===== src/rtl/dco_cal_pkg.sv =====
// Shared types and helpers for the DCO coarse-band calibration slice.
// State/phase encodings, window/trial length helpers, signed error type.
package dco_cal_pkg;

  typedef enum logic [2:0] {
    S_IDLE,
    S_SETTLE,
    S_SNAP,
    S_MEAS,
    S_DECIDE,
    S_DONE
  } cal_state_e;

  typedef enum logic [1:0] {
    PH_COARSE,
    PH_FINE,
    PH_VERIFY
  } cal_phase_e;

  localparam int CNT_W_DFLT = 16;

  typedef logic signed [CNT_W_DFLT:0] cal_err_t;

  function automatic int win_len(input int log2);
    return 1 << log2;
  endfunction

  function automatic int trial_len(input int settle, input int log2);
    return settle + win_len(log2) + 2;
  endfunction

endpackage


===== src/rtl/dco_cal_sar.sv =====
// Generic W-bit successive-approximation register, offset-binary inside,
// two's complement code out (MSB inverted).
module dco_cal_sar
  import dco_cal_pkg::*;
#(
  parameter int W = 6
) (
  input  logic                clk,
  input  logic                resetn,
  input  logic                init,
  input  logic                step,
  input  logic                err_pos,
  output logic signed [W-1:0] code,
  output logic                last
);

  localparam int PW = (W > 1) ? $clog2(W) : 1;
  localparam logic [W-1:0] MSB = {1'b1, {(W-1){1'b0}}};

  logic [W-1:0]  sar;
  logic [PW-1:0] ptr;

  always_ff @(posedge clk) begin
    if (!resetn || init) begin
      sar <= MSB;
      ptr <= PW'(W - 1);
    end else if (step) begin
      // A tie (err == 0) keeps the bit, biasing toward the higher code.
      if (err_pos) sar[ptr] <= 1'b0;
      if (ptr != '0) begin
        sar[ptr - PW'(1)] <= 1'b1;
        ptr <= ptr - PW'(1);
      end
    end
  end

  assign code = sar ^ MSB;
  assign last = (ptr == '0);

endmodule


===== src/rtl/dco_coarse_cal.sv =====
// DCO coarse-band SAR calibration on refclk; counts DCO edges per window.
// Define FINE_CAL_EN to follow the coarse search with a fine-code search.
module dco_coarse_cal
  import dco_cal_pkg::*;
#(
  parameter int CW       = 6,
  parameter int FW       = 8,
  parameter int CNT_W    = 16,
  parameter int WIN_LOG2 = 4,
  parameter int SETTLE   = 8,
  parameter int CAL_TOL  = 8
) (
  input  logic                  refclk,
  input  logic                  resetn,
  input  logic                  start,
  input  logic [11:0]           fcw_int,
  input  logic [CNT_W-1:0]      dco_cnt,
  output logic signed [CW-1:0]  dctrl_coarse,
  output logic signed [FW-1:0]  dctrl_fine,
  output logic                  busy,
  output logic                  done,
  output logic                  fail,
  output logic signed [CNT_W:0] cal_err
);

  localparam int WIN  = win_len(WIN_LOG2);
  localparam int TMAX = (SETTLE > WIN) ? SETTLE : WIN;
  localparam int TW   = $clog2(TMAX + 1);

  cal_state_e state;
  cal_phase_e phase;

  logic [TW-1:0]         tcnt;
  logic [CNT_W:0]        target;
  logic [CNT_W:0]        tgt_req;
  logic [CNT_W-1:0]      c0;
  logic [CNT_W-1:0]      delta;
  logic signed [CNT_W:0] err;
  logic [CNT_W:0]        err_mag;
  logic                  err_pos;
  logic                  idle;
  logic                  accept;
  logic                  c_step;
  logic                  c_last;
  logic                  f_last;

  assign tgt_req = (CNT_W+1)'(fcw_int) << WIN_LOG2;
  assign idle    = (state == S_IDLE) || (state == S_DONE);
  assign accept  = idle && start && !tgt_req[CNT_W];
  assign err     = $signed({1'b0, delta}) - $signed(target);
  assign err_mag = err[CNT_W] ? $unsigned(-err) : $unsigned(err);
  assign err_pos = !err[CNT_W] && (err != '0);
  assign c_step  = (state == S_DECIDE) && (phase == PH_COARSE);

  dco_cal_sar #(.W(CW)) u_coarse (
    .clk     (refclk),
    .resetn  (resetn),
    .init    (accept),
    .step    (c_step),
    .err_pos (err_pos),
    .code    (dctrl_coarse),
    .last    (c_last)
  );

`ifdef FINE_CAL_EN
  localparam cal_phase_e PH_POST = PH_FINE;
  logic f_step;
  assign f_step = (state == S_DECIDE) && (phase == PH_FINE);

  dco_cal_sar #(.W(FW)) u_fine (
    .clk     (refclk),
    .resetn  (resetn),
    .init    (accept),
    .step    (f_step),
    .err_pos (err_pos),
    .code    (dctrl_fine),
    .last    (f_last)
  );
`else
  localparam cal_phase_e PH_POST = PH_VERIFY;
  assign f_last     = 1'b1;
  assign dctrl_fine = '0;
`endif

  always_ff @(posedge refclk) begin
    if (!resetn) begin
      state   <= S_IDLE;
      phase   <= PH_COARSE;
      tcnt    <= '0;
      target  <= '0;
      c0      <= '0;
      delta   <= '0;
      busy    <= 1'b0;
      done    <= 1'b0;
      fail    <= 1'b0;
      cal_err <= '0;
    end else begin
      unique case (state)
        S_IDLE, S_DONE: begin
          if (start) begin
            if (tgt_req[CNT_W]) begin
              state   <= S_DONE;
              done    <= 1'b1;
              fail    <= 1'b1;
              cal_err <= '0;
            end else begin
              state  <= S_SETTLE;
              phase  <= PH_COARSE;
              tcnt   <= '0;
              target <= tgt_req;
              busy   <= 1'b1;
              done   <= 1'b0;
              fail   <= 1'b0;
            end
          end
        end
        S_SETTLE: begin
          if (tcnt == TW'(SETTLE - 1)) begin
            state <= S_SNAP;
            tcnt  <= '0;
          end else begin
            tcnt <= tcnt + TW'(1);
          end
        end
        S_SNAP: begin
          c0    <= dco_cnt;
          state <= S_MEAS;
        end
        S_MEAS: begin
          // End sample taken here so the window spans exactly WIN periods.
          if (tcnt == TW'(WIN - 1)) begin
            delta <= dco_cnt - c0;
            state <= S_DECIDE;
            tcnt  <= '0;
          end else begin
            tcnt <= tcnt + TW'(1);
          end
        end
        S_DECIDE: begin
          state <= S_SETTLE;
          unique case (phase)
            PH_COARSE: if (c_last) phase <= PH_POST;
            PH_FINE:   if (f_last) phase <= PH_VERIFY;
            default: begin
              state   <= S_DONE;
              busy    <= 1'b0;
              done    <= 1'b1;
              cal_err <= err;
              fail    <= err_mag > (CNT_W+1)'(CAL_TOL);
            end
          endcase
        end
        default: state <= S_IDLE;
      endcase
    end
  end

endmodule


===== config.mk =====
export PLATFORM = asap7
export DESIGN_NAME = dco_coarse_cal
export DESIGN_NICKNAME = d
export VERILOG_FILES = /design/src/rtl/dco_cal_pkg.sv /design/src/rtl/dco_cal_sar.sv /design/src/rtl/dco_coarse_cal.sv
export SDC_FILE = /design/constraint.sdc
export NUM_CORES = 1
export LEC_CHECK = 0
export BUFFER_PORTS_ARGS = -buffer_cell BUFx2_ASAP7_75t_R
export CAP_MARGIN = 20
export CORE_MARGIN = 1.2
export CORE_UTILIZATION = 50
export CORNER = TC
export CTS_CLUSTER_SIZE = 25
export DETAILED_ROUTE_END_ITERATION = 8
export PLACE_DENSITY = 0.76
export SYNTH_ARGS = -nofsm -noshare
export SYNTH_HDL_FRONTEND = slang
export SYNTH_SLANG_ARGS = --single-unit

===== constraint.sdc =====
# times in ps, capacitances in fF
create_clock -name refclk -period 591 [get_ports refclk]
set_clock_uncertainty 5 [all_clocks]
set_input_delay 177.3 -clock refclk [delete_from_list [all_inputs] [get_ports refclk]]
set_output_delay 177.3 -clock refclk [all_outputs]
set_load 0.5 [all_outputs]

==> results.toml <==
[clocking]
cts_inserted_buffers = 9
clk_transition_reported_paths_ps = 31
root_buffer = "BUFx4_ASAP7_75t_R"
clock_tree.htree_level_count = 3
tritoncts_num_sinks = 82
post_cts_hold_buffer_count = 0
post_cts_resized = 0
tritoncts = "done"
clk_latency_ps = 67
cts_setup_buffers = 0
clock_tree.buffer_depth = 2

[synth]
leading_post_synthesis_cells_by_instance_count = "DFFHQNx1_ASAP7_75t_R (82), INVx1_ASAP7_75t_R (68), OA211x2_ASAP7_75t_R (66), NAND2x1_ASAP7_75t_R (63), BUFx2_ASAP7_75t_R (40)"
synth-seq-area-share = 0.315
synth_most_common_cell = "DFFHQNx1_ASAP7_75t_R"
total_of_warnings_raised_by_yosys = 1
postSynth.topFlopCell = "DFFHQNx1_ASAP7_75t_R"
syn_inst = 599
yosys.area.top_type = "DFFHQNx1_ASAP7_75t_R"
netlist-cell-type-count = 44
post_synth_main_area_contributors = "DFFHQNx1_ASAP7_75t_R (32%), OA211x2_ASAP7_75t_R (10%), NAND2x1_ASAP7_75t_R (7.3%)"
yosys_register_bits = 82
post_synth_instance_area_sq_um = 75.9
synthesis.area_per_instance_sq_um = 0.127
synth-async-reset-ratio = 0
synth_top_cell_area_share = 0.315

[route]
detailedRoute.firstPassIterationCount = 4
via_count = 5184
drt_first_iter_violations = 107
drt_wl_cell_microns = 1.80
route.detailed.drc = 0
totalWireLength_microns = 1320
ant_nets = 0
avgViaCountPerCell = 7.04

[die]
ios = 65
die_w_microns = 14.7
initial_core_utilization = 0.509
core_area_sq_um = 149
dieArea_sq_um = 217
placement_rows = 45
floorplan.die.height_microns = 14.7

[grt]
grtUsageTotal = 0.0767
grt_max_degree = 46
total_congestion_overflow_after_global_routing = 0
first_global_vias = 4941
grt_first_pass_wirelength_microns = 2200

[sta]
drv_slew = 0
finalSetupViolCount = 0
grt_setup_unrepaired = "false"
final.period_utilization = 0.922
holdWs_ps = 44.9
count_of_final_hold_check_violations = 0
timing.slew.headroom = 0.224
finalWorstPathRequiredPeriod_ps = 545
slew_of_the_pin_with_the_lowest_slew_margin_ps = 248
max_freq_mhz = 1830

[setup_path]
timing.critical_path.cells = "BUFx2, NOR2x2, FAx1, MAJx2, MAJx2, INVx2, FAx1, MAJx2, AO221x1, AND2x2, MAJx2, MAJx2, OA22x2, AO221x1, AND4x1, AOI21x1, OA211x2"
cpPeakStageDelay_ps = 35
worstPathMaxFanout = 3
crit_path_top_cell_by_count = "MAJx2_ASAP7_75t_R"
slowest_stage = "MAJx2_ASAP7_75t_R"
cp_data_arrival_time_ps = 594
start_kind = "input pin"
required_ps = 640
timing.setup.critical_path_class = "input pin to flip-flop"
end_kind = "flip-flop"

[power]
overall_power_after_layout_uw = 376
vdd_ir_drop_max_mv = 1.42
leakage_nw = 78.4
power_density_nw_per_um2 = 4510

[finish]
num_antenna_cells = 0
area_delta_synth_final_pct = 9.80
fin_nets = 676
final.fill_count = 772
drive_gt1_frac = 0.455

[placement]
globalplace.congestion = 0.550
place_hpwl_microns = 1020
numPortBuffers = 56

[worst_hold_path]
hold_path_class = "flip-flop to flip-flop"

[outcome]
status = "complete, no violations"

[job]
cap_viol_max_count = 0
-- cell type report --
cell class              count  area [sq um]  share of cell area
well taps                  90          2.62              0.0315
clock inverters             5         0.773             0.00928
flip-flops and latches     82          23.9               0.287
tie cells                   8         0.350             0.00420
repair buffers             64          4.78              0.0574
inverters                  72          3.28              0.0394
clock buffers              11          1.79              0.0215
multi-input cells         404          45.8               0.550
-- power by group --
group	total (mW)	switching, mW	leakage (nW)	internal (mW)
clock network	0.135	0.0682	3.24	0.0670
registers	0.170	0.00426	18.0	0.166
logic	0.0700	0.0344	57.2	0.0355
total	0.376	0.107	78.4	0.269
-- metrics by stage --
stage                     setup TNS, ps  worst slack, ps  area [sq um]  utilization  instances
after floorplan                 -0.0172          -0.0172          76.3            -        606
after global placement            -19.8            -19.8          80.7        0.542        720
after detailed placement          -32.6            -30.0          80.7        0.542        720
after CTS                             0             45.1          83.3        0.559        736
after global routing                  0             37.3          83.3        0.559        736
final                                 0             45.9          83.3        0.559        736
-- path summary, 6_finish.rpt --
path | to | cells after the start | slack, ps | startpoint
worst min-delay path | u_coarse.sar[5] | 1 | 45 | u_coarse.sar[5]
worst max register to register | u_coarse.sar[5] | 13 | 77 | target[4]
worst max-delay path | delta[15] | 17 | 46 | dco_cnt[0]
worst min register to register | u_coarse.sar[5] | 1 | 45 | u_coarse.sar[5]
-- state kept, by name (all words and copies together), names as in the netlist --
| register | flops |
|---|---|
| done | 1 |
| fail | 1 |
| u_coarse.sar | 6 |
| target | 12 |
| cal_err | 17 |
| state | 3 |
| c0 | 16 |
| tcnt | 5 |
| u_coarse.ptr | 3 |
| busy | 1 |
| delta | 16 |
| phase | 1 |
-- cell usage in the layout (no fill, tap or decap), drive strengths merged, types with 3 or more instances in the layout --
cell,instances
NAND2,64
DFFHQN,82
OR4,7
BUF,75
OAI21,5
AO32,4
AO22,8
TIELO,8
OR2,24
NOR2,12
AOI211,5
MAJ,16
AND2,25
AND4,4
OA21,21
OA22,3
FA,4
OA211,66
AO21,23
OR3,15
XNOR2,36
XOR2,11
OA31,5
INV,76
AOI21,12
AND3,19
OR5,4
AND5,3
-- routing by layer --
metal,GRT usage,vias up,wire [microns]
M6,0,0,0
M1,-,2105,-
M4,0.0317,43,107
M5,0.0199,0,37
M7,0,-,0
M2,0.167,2826,526
M3,0.154,210,652
-- kinds of logic (layout without fill, tap and decap cells) --
kind of cell             after synthesis  in the layout  synth area share
buffers and inverters                112            152            0.0815
flip-flops                            82             82             0.315
AND/OR/NAND/NOR                      179            179             0.216
other                                  1              8          0.000576
adder cells (fa/ha/maj)               20             20            0.0384
XOR/XNOR                              47             47             0.100
AO/OA/AOI/OAI                        158            158             0.248
-- critical path: cells and delay by family --
family,cells,cell delay (ps)
fa+ha+maj,7,196
simple gates,3,58
buf+inv,2,30
compound gates,5,130
Power figures use the tool's default switching activity.
